**src/rtl/cpu_types_pkg.sv**
```systemverilog
// Shared pipeline-control types for the CPU slice.
//   ctrl_state_t : hazard sequencer FSM state, 3-bit encoding visible on
//                  the ctrl_state debug port.
//   DRAIN_CNT_W  : width of the post-halt drain counter (covers 1..7).
package cpu_types_pkg;

    typedef enum logic [2:0] {
        RUN     = 3'd0,
        MEMWAIT = 3'd1,
        FLUSH   = 3'd2,
        DRAIN   = 3'd3,
        HALTED  = 3'd4
    } ctrl_state_t;

    localparam int unsigned DRAIN_CNT_W = 3;

endpackage

```
**src/rtl/load_use_detect.sv**
```systemverilog
// Load-use hazard comparator (purely combinational).
//   idex_memread : instruction in ID/EX is a load
//   idex_rt      : destination register of that load
//   ifid_rs/rt   : source registers of the instruction in IF/ID
//   stall        : IF/ID consumes the load result next cycle
// Register 0 is hardwired to zero, so a load into r0 never creates a hazard.
module load_use_detect (
    input  logic       idex_memread,
    input  logic [4:0] idex_rt,
    input  logic [4:0] ifid_rs,
    input  logic [4:0] ifid_rt,
    output logic       stall
);

    always_comb begin
        stall = idex_memread && (idex_rt != '0) &&
                ((idex_rt == ifid_rs) || (idex_rt == ifid_rt));
    end

endmodule

```
**src/rtl/hazard_sequencer.sv**
```systemverilog
// Pipeline hazard sequencer for the five-stage CPU.
// Inputs : CLK, RST (sync, active-high), ihit/dhit (memory handshakes),
//          IF/ID + ID/EX register fields for load-use detection,
//          EX/MEM event flags (dren, dwen, redirect, halt).
// Outputs: per-latch load enables and bubble flushes (combinational),
//          halt (sticky), ctrl_state and stall_cnt (registered).
// Priority, highest first: HALTED, DRAIN, memory wait, halt entry,
// redirect, load-use, fetch miss.
module hazard_sequencer
    import cpu_types_pkg::*;
#(
    parameter int unsigned DRAIN_CYCLES = 2,
    parameter int unsigned PERF_W       = 16
) (
    input  logic              CLK,
    input  logic              RST,
    input  logic              ihit,
    input  logic              dhit,
    input  logic [4:0]        ifid_rs,
    input  logic [4:0]        ifid_rt,
    input  logic              idex_memread,
    input  logic [4:0]        idex_rt,
    input  logic              exmem_dren,
    input  logic              exmem_dwen,
    input  logic              exmem_redirect,
    input  logic              exmem_halt,
    output logic              pc_en,
    output logic              ifid_en,
    output logic              idex_en,
    output logic              exmem_en,
    output logic              memwb_en,
    output logic              ifid_flush,
    output logic              idex_flush,
    output logic              exmem_flush,
    output logic              halt,
    output logic [2:0]        ctrl_state,
    output logic [PERF_W-1:0] stall_cnt
);

    localparam logic [DRAIN_CNT_W-1:0] DRAIN_LOAD = DRAIN_CNT_W'(DRAIN_CYCLES - 1);

    ctrl_state_t            state, state_nxt;
    logic [DRAIN_CNT_W-1:0] drain_cnt, drain_cnt_nxt;
    logic                   load_use;
    logic                   mem_wait;
    logic                   stall_window;

    load_use_detect u_load_use_detect (
        .idex_memread (idex_memread),
        .idex_rt      (idex_rt),
        .ifid_rs      (ifid_rs),
        .ifid_rt      (ifid_rt),
        .stall        (load_use)
    );

    always_comb begin
        mem_wait     = (exmem_dren || exmem_dwen) && !dhit;
        stall_window = (state != DRAIN) && (state != HALTED);
    end

    always_comb begin
        state_nxt     = state;
        drain_cnt_nxt = drain_cnt;
        pc_en         = 1'b1;
        ifid_en       = 1'b1;
        idex_en       = 1'b1;
        exmem_en      = 1'b1;
        memwb_en      = 1'b1;
        ifid_flush    = 1'b0;
        idex_flush    = 1'b0;
        exmem_flush   = 1'b0;

        if (RST) begin
            pc_en       = 1'b0;
            ifid_en     = 1'b0;
            idex_en     = 1'b0;
            exmem_en    = 1'b0;
            memwb_en    = 1'b0;
            ifid_flush  = 1'b1;
            idex_flush  = 1'b1;
            exmem_flush = 1'b1;
        end else begin
            case (state)
                HALTED: begin
                    pc_en    = 1'b0;
                    ifid_en  = 1'b0;
                    idex_en  = 1'b0;
                    exmem_en = 1'b0;
                    memwb_en = 1'b0;
                end
                DRAIN: begin
                    pc_en       = 1'b0;
                    ifid_flush  = 1'b1;
                    idex_flush  = 1'b1;
                    exmem_flush = 1'b1;
                    // The halt-entry cycle already counts as the first
                    // drain cycle, so leave once the counter runs out.
                    if (drain_cnt <= DRAIN_CNT_W'(1)) begin
                        state_nxt     = HALTED;
                        drain_cnt_nxt = '0;
                    end else begin
                        drain_cnt_nxt = drain_cnt - DRAIN_CNT_W'(1);
                    end
                end
                default: begin
                    // RUN, MEMWAIT and FLUSH share one decision tree; the
                    // only state-specific detail is load-use suppression
                    // in FLUSH, where IF/ID holds a squashed slot.
                    state_nxt = RUN;
                    if (mem_wait) begin
                        pc_en     = 1'b0;
                        ifid_en   = 1'b0;
                        idex_en   = 1'b0;
                        exmem_en  = 1'b0;
                        memwb_en  = 1'b0;
                        state_nxt = MEMWAIT;
                    end else if (exmem_halt) begin
                        pc_en         = 1'b0;
                        ifid_flush    = 1'b1;
                        idex_flush    = 1'b1;
                        exmem_flush   = 1'b1;
                        drain_cnt_nxt = DRAIN_LOAD;
                        state_nxt     = DRAIN;
                    end else if (exmem_redirect) begin
                        ifid_flush  = 1'b1;
                        idex_flush  = 1'b1;
                        exmem_flush = 1'b1;
                        state_nxt   = FLUSH;
                    end else if (load_use && (state != FLUSH)) begin
                        pc_en      = 1'b0;
                        ifid_en    = 1'b0;
                        idex_flush = 1'b1;
                    end else if (!ihit) begin
                        pc_en      = 1'b0;
                        ifid_flush = 1'b1;
                    end
                end
            endcase
        end
    end

    always_ff @(posedge CLK) begin
        if (RST) begin
            state     <= RUN;
            drain_cnt <= '0;
            halt      <= 1'b0;
            stall_cnt <= '0;
        end else begin
            state     <= state_nxt;
            drain_cnt <= drain_cnt_nxt;
            halt      <= (state_nxt == HALTED);
            if (!pc_en && stall_window && (stall_cnt != '1)) begin
                stall_cnt <= stall_cnt + PERF_W'(1);
            end
        end
    end

    always_comb begin
        ctrl_state = state;
    end

endmodule
```
**config.mk**
```make
export PLATFORM = asap7
export DESIGN_NAME = hazard_sequencer
export DESIGN_NICKNAME = d
export VERILOG_FILES = /design/src/rtl/cpu_types_pkg.sv /design/src/rtl/load_use_detect.sv /design/src/rtl/hazard_sequencer.sv
export SDC_FILE = /design/constraint.sdc
export NUM_CORES = 1
export LEC_CHECK = 0
export ABC_AREA = 1
export BUFFER_PORTS_ARGS = -buffer_cell BUFx2_ASAP7_75t_R
export CAP_MARGIN = 15
export CORE_MARGIN = 1.5
export CORE_UTILIZATION = 59
export CORNER = WC
export DETAILED_ROUTE_END_ITERATION = 10
export PLACE_DENSITY = 0.89
export SETUP_SLACK_MARGIN = 2.0
export SYNTH_ARGS = -nofsm -noshare
export SYNTH_HDL_FRONTEND = slang
export SYNTH_SLANG_ARGS = --single-unit
```
**constraint.sdc**
```tcl
# times in ps, capacitances in fF
create_clock -name CLK -period 1150 [get_ports CLK]
set_input_delay 172.5 -clock CLK [delete_from_list [all_inputs] [get_ports CLK]]
set_output_delay 172.5 -clock CLK [all_outputs]
set_load 3 [all_outputs]
```
**asap7_excerpts/config.mk**
```make
# Some lines of asap7/config.mk
# The design's config.mk overrides what is set with ?=.
export DONT_USE_CELLS          = *x1p*_ASAP7* *xp*_ASAP7*
export DONT_USE_CELLS          += SDF* ICG*
export IO_PLACER_H             ?= M4
export IO_PLACER_V             ?= M5
export PLACE_DENSITY ?= 0.60
export MIN_ROUTING_LAYER       ?= M2
export MIN_CLK_ROUTING_LAYER   ?= M4
export MAX_ROUTING_LAYER       ?= M7
```
**asap7_excerpts/tech.lef**
```lef
# Some lines of asap7/lef/asap7_tech_1x_201209.lef
LAYER M1
  TYPE ROUTING ;
  DIRECTION VERTICAL ;
  PITCH 0.036 ;
  WIDTH 0.018 ;
END M1
LAYER M2
  TYPE ROUTING ;
  DIRECTION HORIZONTAL ;
  WIDTH 0.018 ;
  PITCH 0.045 0.036 ;
END M2
LAYER M3
  TYPE ROUTING ;
  DIRECTION VERTICAL ;
  PITCH 0.036 ;
  WIDTH 0.018 ;
END M3
LAYER M4
  TYPE ROUTING ;
  DIRECTION HORIZONTAL ;
  PITCH 0.048 ;
  WIDTH 0.024 ;
END M4
LAYER M5
  TYPE ROUTING ;
  DIRECTION VERTICAL ;
  PITCH 0.048 ;
  WIDTH 0.024 ;
END M5
LAYER M6
  TYPE ROUTING ;
  DIRECTION HORIZONTAL ;
  PITCH 0.064 ;
  WIDTH 0.032 ;
END M6
LAYER M7
  TYPE ROUTING ;
  DIRECTION VERTICAL ;
  PITCH 0.064 ;
  WIDTH 0.032 ;
  TYPE ROUTING ;
  DIRECTION VERTICAL ;
END M7
# Some lines of asap7/lef/asap7sc7p5t_28_R_1x_220121a.lef
SITE asap7sc7p5t
  CLASS CORE ;
  SIZE 0.054 BY 0.270 ;
END asap7sc7p5t
```
**asap7_excerpts/setRC.tcl**
```tcl
# Some lines of asap7/setRC.tcl
# Resistance in kohm and capacitance in fF, per um of wire. Final timing uses extracted values instead.
set_layer_rc -layer M2 -resistance 4.62311E-02 -capacitance 1.84542E-01
set_layer_rc -layer M3 -resistance 3.63251E-02 -capacitance 1.53955E-01
set_layer_rc -layer M4 -resistance 2.03083E-02 -capacitance 1.89434E-01
set_layer_rc -layer M5 -resistance 1.93005E-02 -capacitance 1.71593E-01
set_layer_rc -layer M6 -resistance 1.18619E-02 -capacitance 1.76146E-01
set_layer_rc -layer M7 -resistance 1.25311E-02 -capacitance 1.47030E-01
set_wire_rc -signal -resistance 3.23151E-02 -capacitance 1.73323E-01
set_wire_rc -clock -resistance 5.13971E-02 -capacitance 1.44549E-01
```
**asap7_excerpts/cells.lib**
```liberty
/* An excerpt, not the whole library; the values are those that the flow read. It holds, for a
   selection of cell families, the type with the most instances after synthesis (run 1). It also
   covers part of the worst setup path after layout (run 1). Some of that path's arcs have their
   delay table, with only the index points near the path's slews and loads. Of an arc's conditions,
   only those that set its delay on the path are kept. The other tables are samples, cut to their
   first index points. Units and nominal conditions, the same in each file, are given once.
   Everything else is left out. */
/* asap7/lib/NLDM/asap7sc7p5t_AO_RVT_SS_nldm_211120.lib.gz */
library (asap7sc7p5t_AO_RVT_SS_nldm_211120) {
  delay_model : table_lookup;
  capacitive_load_unit (1,ff);
  leakage_power_unit : "1pW";
  time_unit : "1ps";
  voltage_unit : "1V";
  input_threshold_pct_fall : 50;
  input_threshold_pct_rise : 50;
  nom_temperature : 100;
  nom_voltage : 0.63;
  output_threshold_pct_fall : 50;
  output_threshold_pct_rise : 50;
  slew_lower_threshold_pct_fall : 10;
  slew_lower_threshold_pct_rise : 10;
  slew_upper_threshold_pct_fall : 90;
  slew_upper_threshold_pct_rise : 90;
  operating_conditions (PVT_0P63V_100C) {
    process : 1;
    temperature : 100;
    voltage : 0.63;
  }
  lu_table_template (delay_template_7x7_x1) {
    variable_1 : input_net_transition;
    variable_2 : total_output_net_capacitance;
  }
  cell (AOI21x1_ASAP7_75t_R) {
    area : 0.11664;
    pin (Y) {
      direction : output;
      function : "(!A1 * !B) + (!A2 * !B)";
      timing () {
        related_pin : "B";
        timing_sense : negative_unate;
        timing_type : combinational;
        when : "(A1 * !A2)";
        cell_rise (delay_template_7x7_x1) {
          index_1 ("5, 10, 20");
          index_2 ("5.76, 11.52, 23.04");
          values ( \
            "47.4111, 83.8864, 156.739", \
            "48.9096, 85.3163, 158.189", \
            "51.896, 88.2735, 161.183" \
          );
        }
      }
    }
    pin (A1) {
      direction : input;
      capacitance : 1.02945;
    }
    pin (A2) {
      direction : input;
      capacitance : 0.885352;
    }
    pin (B) {
      direction : input;
      capacitance : 1.06635;
    }
  }
}
/* asap7/lib/NLDM/asap7sc7p5t_INVBUF_RVT_SS_nldm_220122.lib.gz */
library (asap7sc7p5t_INVBUF_RVT_SS_nldm_211120) {
  lu_table_template (delay_template_7x7_x1) {
    variable_1 : input_net_transition;
    variable_2 : total_output_net_capacitance;
  }
  cell (BUFx2_ASAP7_75t_R) {
    area : 0.0729;
    pin (Y) {
      direction : output;
      function : "A";
      timing () {
        related_pin : "A";
        timing_sense : positive_unate;
        timing_type : combinational;
        cell_rise (delay_template_7x7_x1) {
          index_1 ("40, 80, 160, 320");
          index_2 ("2.88, 5.76, 11.52, 23.04");
          values ( \
            "41.9959, 51.6744, 70.2806, 107.291", \
            "52.3365, 62.1418, 80.8792, 117.768", \
            "66.7068, 76.5867, 95.437, 132.318", \
            "86.3696, 96.8407, 115.442, 152.355" \
          );
        }
        cell_fall (delay_template_7x7_x1) {
          index_1 ("5, 10");
          index_2 ("5.76, 11.52, 23.04");
          values ( \
            "40.2369, 54.6986, 82.7959", \
            "41.8852, 56.3616, 84.4575" \
          );
        }
      }
    }
    pin (A) {
      direction : input;
      capacitance : 0.5065;
    }
  }
  cell (INVx1_ASAP7_75t_R) {
    area : 0.04374;
    leakage_power () {
      value : 707.158;
    }
    pin (Y) {
      direction : output;
      function : "!A";
    }
    pin (A) {
      direction : input;
      capacitance : 0.578766;
    }
  }
  cell (INVx2_ASAP7_75t_R) {
    area : 0.05832;
    pin (Y) {
      direction : output;
      function : "!A";
      timing () {
        related_pin : "A";
        timing_sense : negative_unate;
        timing_type : combinational;
        cell_fall (delay_template_7x7_x1) {
          index_1 ("20, 40, 80");
          index_2 ("1.44, 2.88");
          values ( \
            "12.669, 16.7959", \
            "17.0873, 22.8326", \
            "23.0666, 31.2309" \
          );
        }
      }
    }
    pin (A) {
      direction : input;
      capacitance : 1.10936;
    }
  }
}
/* asap7/lib/NLDM/asap7sc7p5t_OA_RVT_SS_nldm_211120.lib.gz */
library (asap7sc7p5t_OA_RVT_SS_nldm_211120) {
  power_lut_template (power_template_7x7_x1) {
    variable_1 : input_transition_time;
    variable_2 : total_output_net_capacitance;
  }
  cell (OAI21x1_ASAP7_75t_R) {
    area : 0.11664;
    leakage_power () {
      value : 1909.21;
    }
    pin (Y) {
      direction : output;
      function : "(!A1 * !A2) + (!B)";
      internal_power () {
        related_pin : "B";
        when : "(!A1 * A2)";
        rise_power (power_template_7x7_x1) {
          index_1 ("5, 10, 20");
          index_2 ("0.72, 1.44, 2.88");
          values ( \
            "0.260313, 0.26357, 0.266428", \
            "0.255686, 0.258936, 0.263544", \
            "0.249446, 0.253824, 0.256895" \
          );
        }
      }
    }
    pin (A1) {
      direction : input;
      capacitance : 1.02824;
    }
    pin (A2) {
      direction : input;
      capacitance : 0.874367;
    }
    pin (B) {
      direction : input;
      capacitance : 1.16756;
    }
  }
}
/* asap7/lib/NLDM/asap7sc7p5t_SEQ_RVT_SS_nldm_220123.lib */
library (asap7sc7p5t_SEQ_RVT_SS_nldm_220123) {
  power_lut_template (passive_power_template_7x1) {
    variable_1 : input_transition_time;
  }
  cell (DFFHQNx1_ASAP7_75t_R) {
    area : 0.2916;
    leakage_power () {
      value : 3148.24;
    }
    pin (QN) {
      direction : output;
      function : "IQN";
    }
    pin (CLK) {
      direction : input;
      capacitance : 0.446638;
      internal_power () {
        when : "(!D * !QN)";
        fall_power (passive_power_template_7x1) {
          index_1 ("5, 10, 20");
          values ( \
            "0.451302, 0.449199, 0.445102" \
          );
        }
      }
    }
    pin (D) {
      direction : input;
      capacitance : 0.524726;
    }
    ff (IQN,IQNN) {
      clocked_on : "CLK";
      next_state : "!D";
    }
  }
}
/* asap7/lib/NLDM/asap7sc7p5t_SIMPLE_RVT_SS_nldm_211120.lib.gz */
library (asap7sc7p5t_SIMPLE_RVT_SS_nldm_211120) {
  lu_table_template (delay_template_7x7_x1) {
    variable_1 : input_net_transition;
    variable_2 : total_output_net_capacitance;
  }
  cell (AND3x4_ASAP7_75t_R) {
    area : 0.20412;
    pin (Y) {
      direction : output;
      function : "(A * B * C)";
      timing () {
        related_pin : "B";
        timing_sense : positive_unate;
        timing_type : combinational;
        cell_rise (delay_template_7x7_x1) {
          index_1 ("40, 80, 160, 320");
          index_2 ("2.88, 5.76");
          values ( \
            "48.4498, 54.9846", \
            "57.2116, 63.9026", \
            "69.4889, 76.3755", \
            "85.3764, 92.832" \
          );
        }
      }
    }
    pin (A) {
      direction : input;
      capacitance : 0.929651;
    }
    pin (B) {
      direction : input;
      capacitance : 0.88764;
    }
    pin (C) {
      direction : input;
      capacitance : 0.919501;
    }
  }
  cell (NAND2x1_ASAP7_75t_R) {
    area : 0.08748;
    leakage_power () {
      value : 1019.9;
    }
    pin (Y) {
      direction : output;
      function : "(!A) + (!B)";
    }
    pin (A) {
      direction : input;
      capacitance : 0.924899;
    }
    pin (B) {
      direction : input;
      capacitance : 0.924444;
    }
  }
}
```
### Use of the excerpt's cells after synthesis (run 1)

Instances and area:

| library cell | number | total area (um2) |
|---|---|---|
| INVx1 | 39 | 1.706 |
| DFFHQNx1 | 23 | 6.707 |
| OAI21x1 | 21 | 2.449 |
| NAND2x1 | 21 | 1.837 |
| AOI21x1 | 20 | 2.333 |
| BUFx2 | 7 | 0.510 |
| INVx2 | 3 | 0.175 |
| AND3x4 | 1 | 0.204 |
| other types (19) | 90 | 11.606 |
| all cells | 225 | 27.527 |

### Cell delays on the worst setup path of the routed design (run 1)

Loads are pin plus wire capacitance. Wire resistance can move a delay away from a plain table lookup.

| start of the path | value |
|---|---|
| kind | in2out |
| arrival at the input port | 172.5 ps |

Arc by arc:

| library cell | pins | transitions | wire delay to the input (ps) | slew at the input (ps) | output load (fF) | cell delay (ps) |
|---|---|---|---|---|---|---|
| BUFx2 | A -> Y | fall -> fall | 0.0 | 0.1 | 21.24 | 74.9 |
| INVx1 | A -> Y | fall -> rise | 1.2 | 120.8 | 6.58 | 89.0 |
| AND3x4 | B -> Y | rise -> rise | 0.3 | 119.3 | 2.45 | 62.2 |
| INVx2 | A -> Y | rise -> fall | 0.1 | 22.9 | 1.17 | 12.5 |
| AOI21x1 | B -> Y | fall -> rise | 0.1 | 11.6 | 8.24 | 64.7 |
| BUFx2 | A -> Y | rise -> rise | 0.5 | 129.7 | 9.69 | 83.3 |
| BUFx2 | A -> Y | rise -> rise | 1.7 | 79.2 | 3.19 | 53.0 |

| at the end point | value |
|---|---|
| arrival time | 616.4 ps |
| data required time | 977.5 ps |
| slack | 361.1 ps |

==> out/qor.txt, run 1 <==
Outcome: finished clean
CP endpoint kind: primary output
DP HPWL: 387.5 µm
CTS tree: done
Area of the core: 44.09 µm²
Sink Count: 23
Clock Skews: 7.848 ps
Complex-gate fraction of the synthesized area: 22.14%
Period utilization: 68.60%
Hold_buf cts: 0
Syn Nets: 249
H-Tree Depth: 1
Total GRT Usage: 5.940%
N_diodes: 0
Max cap viols: 0
CP most frequent cell: BUFx2
DR WL M3: 202 µm
Rel. slew slack: 36.01%
Seq/Total Area, Yosys: 24.36%
Wire length per cell: 1.388 µm
Post-CTS Resized: 0
Largest net degree at the start of global routing: 19
Highest clock rate: 1.268 GHz
Final Util: 72.88%
DIE AREA: 96.63 µm²
Post-synthesis area per instance: 0.1223 µm²
Clock Latency Late Sink: 73 ps
Type of the worst setup path: input port to primary output
Worst path top cell family by delay: buffers and inverters
Final worst slack: 361.1 ps
Area occupied by multi-input gates: 17.92 µm²
FF+latch count, synth: 23
Placed Cells: 316
Xor-xnor portion of the synthesized cell area: 13.40%
Syn Std Cell Area: 27.53 µm²
Residual DRC: 0
Ports: 52
Simple-gate share of the synthesized area: 29.56%
CP Max Fanout: 18
Setup Buffers After CTS: 0
TNS Setup: 0 ps
Number of fill cells: 225
Vias in the first global route: 1,885
Drt first pass iters: 2
Endpoints failing hold: 0
Clock buffer depth: 2
Max stage delay on crit path: 89 ps
Grt ovf: 0
PortBufs: 51
CP required: 978 ps
Initial cell density of the core: 62.43%
GP Congestion: 0.5001
Clk slew on worst S/H paths: 57 ps
Net Sw Frac: 33.31%
Register area: 6.707 µm²
Critical path arrival: 616 ps
Synthesized instance count: 225
RSZ-0062 raised after global routing: no
Power share of the combinational group: 32.8%
Worst slew pin tran: 204.8 ps
Nets: 297
Initial DRC count: 9
Die W: 9.830 µm
Int Power: 0.02807 mW
M2 wire length: 167 µm
P_sw: 0.01421 mW
Root Driver: BUFx2
Routed vias/inst: 5.806
Peak supply drop: 0.0005006 V
YS warnings: 1
Most frequent cells after synthesis: INVx1 (39), DFFHQNx1 (23), NAND2x1 (21), OAI21x1 (21), AOI21x1 (20)
WL M4: 49 µm
Chain of cells forming the critical path: BUFx2 > INVx1 > AND3x4 > INVx2 > AOI21x1 > BUFx2 > BUFx2
Ys flop type: DFFHQNx1
Layout area overhead: 16.74%
Synth top area cells: DFFHQNx1 (24%), OAI21x1 (8.9%), AOI21x1 (8.5%), XOR2x2 (8.2%), NAND2x1 (6.7%)
Tot Pwr: 0.04266 mW
FP Rows: 24
Adder-cell share of the synthesized area: 0%
Leakage power: 380.5 nW
Post-Layout Inst Area: 32.13 µm²
Non-Filler Instances: 320
Nature of the critical path startpoint: input port
Netlist cell types: 27
First-pass GRT wire length: 780 µm
Count leader, synth: INVx1
Share of layout cells above drive strength 1: 43.38%
Worst hold path type: register to register
Area post-placement: 31.84 µm²
Place WS: 359.3 ps
Die Y: 9.830 µm
Asr flop ratio synth: 0%
Fin. max-slew vios: 0
Via count: 1,858
Area share of the largest cell type after synthesis: 24.36%
CTS buffer count: 3
Seq pwr share: 47.7%
Largest family of logic cells by synthesized area: simple AND/OR/NAND/NOR gates
Antenna Nets Post-Route: 0
Slowest CP cell: INVx1
Area leader, netlist: DFFHQNx1
WHS: 87.13 ps
Tmin final: 788.9 ps
Pwr Density: 1327 nW/µm²
Final WL: 444 µm
Buffer and inverter count on the worst path: 5
Clock share of power: 19.4%
Final setup fails: 0
[final cells by class]
cell class              instances  area share (%)
flip-flops and latches         23           20.87
inverters                      43           6.080
well taps                      48           4.356
repair buffers                 53           12.02
multi-input cells             149           55.76
clock buffers                   4          0.9074
[placed cells by master, fill, tap and decap left out, types with 2 or more instances in the layout]
cell type / n
AND2x2: 6
AND3x1: 3
AO21x1: 4
AOI21x1: 20
BUFx2: 57
DFFHQNx1: 23
INVx1: 39
INVx2: 3
NAND2x1: 21
NAND2x2: 11
NAND3x1: 2
NOR2x1: 18
NOR2x2: 3
NOR3x1: 2
NOR3x2: 2
OA211x2: 3
OA21x2: 6
OAI21x1: 21
XNOR2x2: 9
XOR2x2: 14
[path summary, 6_finish.rpt]
check             cells past startpoint  slack [ps]       endpoint          start
hold / removal                        1          87  stall_cnt[15]  stall_cnt[15]
setup reg to reg                      9         553   stall_cnt[1]   stall_cnt[4]
hold reg to reg                       1          87  stall_cnt[15]  stall_cnt[15]
setup / recovery                      7         361          pc_en            RST
[kinds of logic after synthesis]
| group | count (synthesis) |
|---|---|
| flops | 23 |
| compound gates | 54 |
| buf+inv | 53 |
| xor+xnor | 23 |
| simple gates | 72 |
[power groups by stage]
| stage | combinational (mW) | clock (mW) | sequential [mW] |
|---|---|---|---|
| floorplan | 0.0116 | 0 | 0.0211 |
| global placement | 0.0140 | 0 | 0.0212 |
| detailed placement | 0.0141 | 0 | 0.0212 |
| CTS | 0.0141 | 0.00848 | 0.0204 |
| global route | 0.0147 | 0.00888 | 0.0205 |
| finish | 0.0140 | 0.00829 | 0.0204 |
[per-layer routing]
metal | global-route usage (%) | share of wire (%) | vias up
M7 | 0 | 0 | -
M6 | 0 | 0 | 0
M5 | 2.353 | 5.4 | 0
M4 | 3.060 | 11 | 25
M3 | 11.29 | 45 | 99
M2 | 12.35 | 38 | 953
M1 | - | - | 781
[flip-flops by register name, indices dropped and copies added, names as in the netlist]
name        flops
drain_cnt       3
stall_cnt      16
halt            1
ctrl_state      3
(Power assumes the default switching activity.)
==> run 2: changes to the inputs <==
--- a/config.mk
+++ b/config.mk
@@ -9,10 +9,10 @@
 export BUFFER_PORTS_ARGS = -buffer_cell BUFx2_ASAP7_75t_R
 export CAP_MARGIN = 15
 export CORE_MARGIN = 1.5
-export CORE_UTILIZATION = 59
+export CORE_UTILIZATION = 55
 export CORNER = WC
 export DETAILED_ROUTE_END_ITERATION = 10
-export PLACE_DENSITY = 0.89
+export PLACE_DENSITY = 0.84
 export SETUP_SLACK_MARGIN = 2.0
 export SYNTH_ARGS = -nofsm -noshare
 export SYNTH_HDL_FRONTEND = slang
==> constraint.sdc (replaced) <==
# times in ps, capacitances in fF
create_clock -name CLK -period 780 [get_ports CLK]
set_input_delay 117 -clock CLK [delete_from_list [all_inputs] [get_ports CLK]]
set_output_delay 117 -clock CLK [all_outputs]
set_load 3 [all_outputs]
==> out/qor.txt, run 2 (synthesis gave the netlist of run 1 again) <==
Outcome: finished clean
Final worst slack: 181.8 ps
M4 usage: 3.344%
Sink Count: 23
Worst flop-to-flop path startpoint: stall_cnt[4]
Antenna Nets Post-Route: 0
Drt first pass iters: 4
Max cap viols: 0
Die W: 10.07 µm
Routed vias/inst: 5.774
Worst slew pin tran: 203.7 ps
Largest net degree at the start of global routing: 18
Highest clock rate: 1.672 GHz
Clock buffer depth: 2
Pwr Density: 2047 nW/µm²
Max reg flops: 16
Critical path arrival: 481 ps
FP Rows: 25
PortBufs: 51
Grt M2 use: 12.50%
CP required: 663 ps
Layout area overhead: 17.69%
GP Congestion: 0.5218
R2R setup slack: 199 ps
DIE AREA: 101.5 µm²
Area occupied by multi-input gates: 17.92 µm²
Initial DRC count: 9
Type of the worst setup path: register to primary output
Share of layout cells above drive strength 1: 43.59%
Peak supply drop: 0.0006256 V
Period utilization: 76.69%
RSZ-0062 raised after global routing: no
Worst hold path type: register to register
Rel. slew slack: 36.33%
Fin. max-slew vios: 0
CTS tree: done
N_diodes: 0
Hold depth: 1
H-Tree Depth: 1
Grt ovf: 0
Wire length per cell: 1.418 µm
Post-CTS Resized: 0
Leading cell type in the layout, fill and taps excluded: BUFx2
Endpoints failing hold: 0
CP Max Fanout: 9
Nature of the critical path startpoint: register
DP HPWL: 405.2 µm
Tot Pwr: 0.06631 mW
Hold_buf cts: 0
Initial cell density of the core: 58.09%
RR Endpoint: stall_cnt[0]
Final WL: 458 µm
Total GRT Usage: 5.866%
Clock Latency Late Sink: 74 ps
M3 usage: 10.93%
CTS buffer count: 3
Vias in the first global route: 1,826
Top reg by flops: stall_cnt
CP endpoint kind: primary output
Area of the core: 47.39 µm²
Tmin final: 598.2 ps
Ports: 52
Die Y: 10.07 µm
Final setup fails: 0
First-pass GRT wire length: 779 µm
TNS Setup: 0 ps
Root Driver: BUFx2
Via count: 1,865
Min-Delay Endpoint: stall_cnt[15]
Place WS: 208.6 ps
Hold path startpoint: stall_cnt[15]
GRT Max-Usage Layer: M2
Number of fill cells: 283
Nets: 298
WHS: 87.61 ps
Post-Layout Inst Area: 32.40 µm²
Clock Skews: 9.455 ps
Clk slew on worst S/H paths: 58 ps
Area post-placement: 31.97 µm²
Residual DRC: 0
Setup Buffers After CTS: 0
Leakage power: 384.7 nW
Commonest non-fill, non-tap cells in the layout: BUFx2 (57), INVx1 (39), DFFHQNx1 (23), NAND2x1 (21), OAI21x1 (21)
Register area: 6.707 µm²
R2r worst-path depth: 8
-- run 2: cell types whose count changed in the layout (fill, tap and decap cells not counted) --
cell / change
BUFx10: +1
-- run 2: worst max-delay path, cell delays in order, from the launching register on --
cell,delay [ps]
DFFHQNx1,108
NAND2x2,35
NOR2x2,32
NOR2x2,36
AND3x4,48
INVx2,12
AOI21x1,70
BUFx2,66
-- run 2: stage by stage --
stage          utilization (%)  std cells
6_report                 68.37        323
5_1_grt                  68.37        323
4_1_cts                  68.37        323
3_5_place_dp             67.48        319
3_3_place_gp             67.48        319
2_1_floorplan                -        225
-- run 2: worst max path at each step --
| stage | start | end | slack (ps) | cells after the start |
|---|---|---|---|---|
| floorplan | RST | pc_en | 255 | 6 |
| global placement | stall_cnt[0] | stall_cnt[2] | 212 | 8 |
| detailed placement | idex_rt[2] | stall_cnt[4] | 209 | 10 |
| CTS | ctrl_state[2] | pc_en | 177 | 7 |
| global route | ctrl_state[1] | pc_en | 155 | 8 |
| finish | ctrl_state[2] | pc_en | 182 | 7 |
-- run 2: layout make-up --
class	instances	share of cell area, %
clock buffers	4	1.305
inverters	43	6.031
multi-input cells	149	55.31
flip-flops and latches	23	20.70
well taps	50	4.500
repair buffers	54	12.15
-- run 2: power breakdown --
part | internal [mW] | switching [mW]
clock | 0.00733 | 0.00839
combinational | 0.00868 | 0.0116
sequential | 0.0287 | 0.00128
-- run 2: layer usage --
| layer | wire length (µm) | share of wire, % | vias to the layer above |
|---|---|---|---|
| M1 | - | - | 783 |
| M2 | 174 | 38 | 963 |
| M3 | 208 | 45 | 93 |
| M4 | 53 | 12 | 26 |
| M5 | 21 | 4.6 | 0 |
| M6 | 0 | 0 | 0 |
| M7 | 0 | 0 | - |
==> run 3: changes to the inputs <==
==> constraint.sdc (replaced) <==
# times in ps, capacitances in fF
create_clock -name CLK -period 571 [get_ports CLK]
set_input_delay 85.65 -clock CLK [delete_from_list [all_inputs] [get_ports CLK]]
set_output_delay 85.65 -clock CLK [all_outputs]
set_load 3 [all_outputs]
==> out/qor.txt, run 3 (synthesis gave the netlist of run 1 again) <==
Number of fill cells: 273
CP required: 485 ps
Non-Filler Instances: 326
CP most frequent cell: NOR2x2
CP Max Fanout: 6
Max reg flops: 16
Nets: 301
Via count: 1,845
Placed Cells: 322
DIE AREA: 101.5 µm²
Leakage power: 388.7 nW
TNS Setup: 0 ps
Endpoints failing hold: 0
Worst flop-to-flop path startpoint: stall_cnt[0]
Total GRT Usage: 5.774%
H-Tree Depth: 1
Worst hold path type: input port to register
Buffer and inverter count on the worst path: 2
Ports: 52
Worst path top cell family by delay: simple AND/OR/NAND/NOR gates
Post-CTS Resized: 0
Top reg by flops: stall_cnt
RSZ-0062 raised after global routing: no
CTS buffer count: 3
First-pass GRT wire length: 764 µm
PortBufs: 51
Layout area overhead: 18.49%
Clock Latency Late Sink: 74 ps
Grt ovf: 0
Highest clock rate: 1.865 GHz
Largest net degree at the start of global routing: 17
Tmin final: 536.2 ps
Share of layout cells above drive strength 1: 44.20%
Rel. slew slack: 49.73%
Wire length per cell: 1.402 µm
Slowest CP cell: DFFHQNx1
Vias in the first global route: 1,814
Period utilization: 93.91%
Nature of the critical path startpoint: register
Residual DRC: 0
N_diodes: 0
Final WL: 457 µm
Worst slew pin tran: 160.9 ps
Critical path arrival: 451 ps
R2R setup slack: 52 ps
FP Rows: 25
Drt first pass iters: 3
DP HPWL: 403.5 µm
Chain of cells forming the critical path: NAND2x2 > NOR2x2 > NOR2x2 > AND3x4 > INVx2 > AOI21x1 > BUFx2
Outcome: finished clean
GP Congestion: 0.5198
Commonest non-fill, non-tap cells in the layout: BUFx2 (60), INVx1 (39), DFFHQNx1 (23), NAND2x1 (21), OAI21x1 (21)
Die Y: 10.07 µm
Clock buffer depth: 2
Clock Skews: 8.945 ps
Setup Buffers After CTS: 0
Die W: 10.07 µm
Type of the worst setup path: register to primary output
CTS tree: done
Launch point of the worst path: ctrl_state[2]
Routed vias/inst: 5.660
Antenna Nets Post-Route: 0
Max cap viols: 0
Peak supply drop: 0.0009027 V
Sink Count: 23
Initial DRC count: 16
Initial cell density of the core: 58.09%
CP endpoint kind: primary output
Clk slew on worst S/H paths: 58 ps
Final setup fails: 0
Hold path startpoint: exmem_redirect
Leading cell type in the layout, fill and taps excluded: BUFx2
Pwr Density: 2786 nW/µm²
Max stage delay on crit path: 108 ps
Area of the core: 47.39 µm²
Root Driver: BUFx2
Fin. max-slew vios: 0
Hold_buf cts: 0
-- run 3: cell type report --
cell class	instances	area, µm²	share of cell area (%)
Timing Repair Buffer	57	4.155	12.74
Sequential cell	23	6.707	20.56
Clock buffer	4	0.4228	1.296
Inverter	43	1.954	5.990
Multi-Input combinational cell	149	17.92	54.94
Tap cell	50	1.458	4.470
-- run 3: metrics by stage --
stage	hold WS, ps	total power, mW	utilization, %	setup WS [ps]	cell area (µm²)
finish	67.43	0.09088	68.83	34.75	32.62
global route	67.59	0.09328	68.83	14.63	32.62
global placement	89.22	0.07097	67.94	73.74	32.19
CTS	67.47	0.09123	68.83	31.69	32.62
detailed placement	90.04	0.07130	67.94	64.29	32.19
floorplan	84.31	0.06552	-	91.18	27.53
-- run 3: path summary, 6_finish.rpt --
path / to / cells past startpoint
max: pc_en / 7
min: stall_cnt[14] / 5
max reg2reg: stall_cnt[14] / 10
min reg2reg: drain_cnt[2] / 2
-- run 3: power by group --
part           total [mW]  switching [mW]  internal, mW
clock network      0.0215          0.0115        0.0100
logic              0.0284          0.0160        0.0121
registers          0.0410         0.00172        0.0392
total              0.0909          0.0292        0.0613
-- run 3: metal layers --
layer  global-route usage [%]  routed length, µm  up-vias
M6                          0                  0        0
M3                      10.46                197       91
M2                      12.00                180      938
M5                      2.627                 27        0
M7                          0                  0        -
M4                      3.263                 50       26
M1                          -                  -      790
-- run 3: worst min-delay path, cell delays in order --
cell and delay [ps]:
BUFx2 25, OAI21x1 18, NAND2x1 11, NOR2x1 14, NOR2x1 16
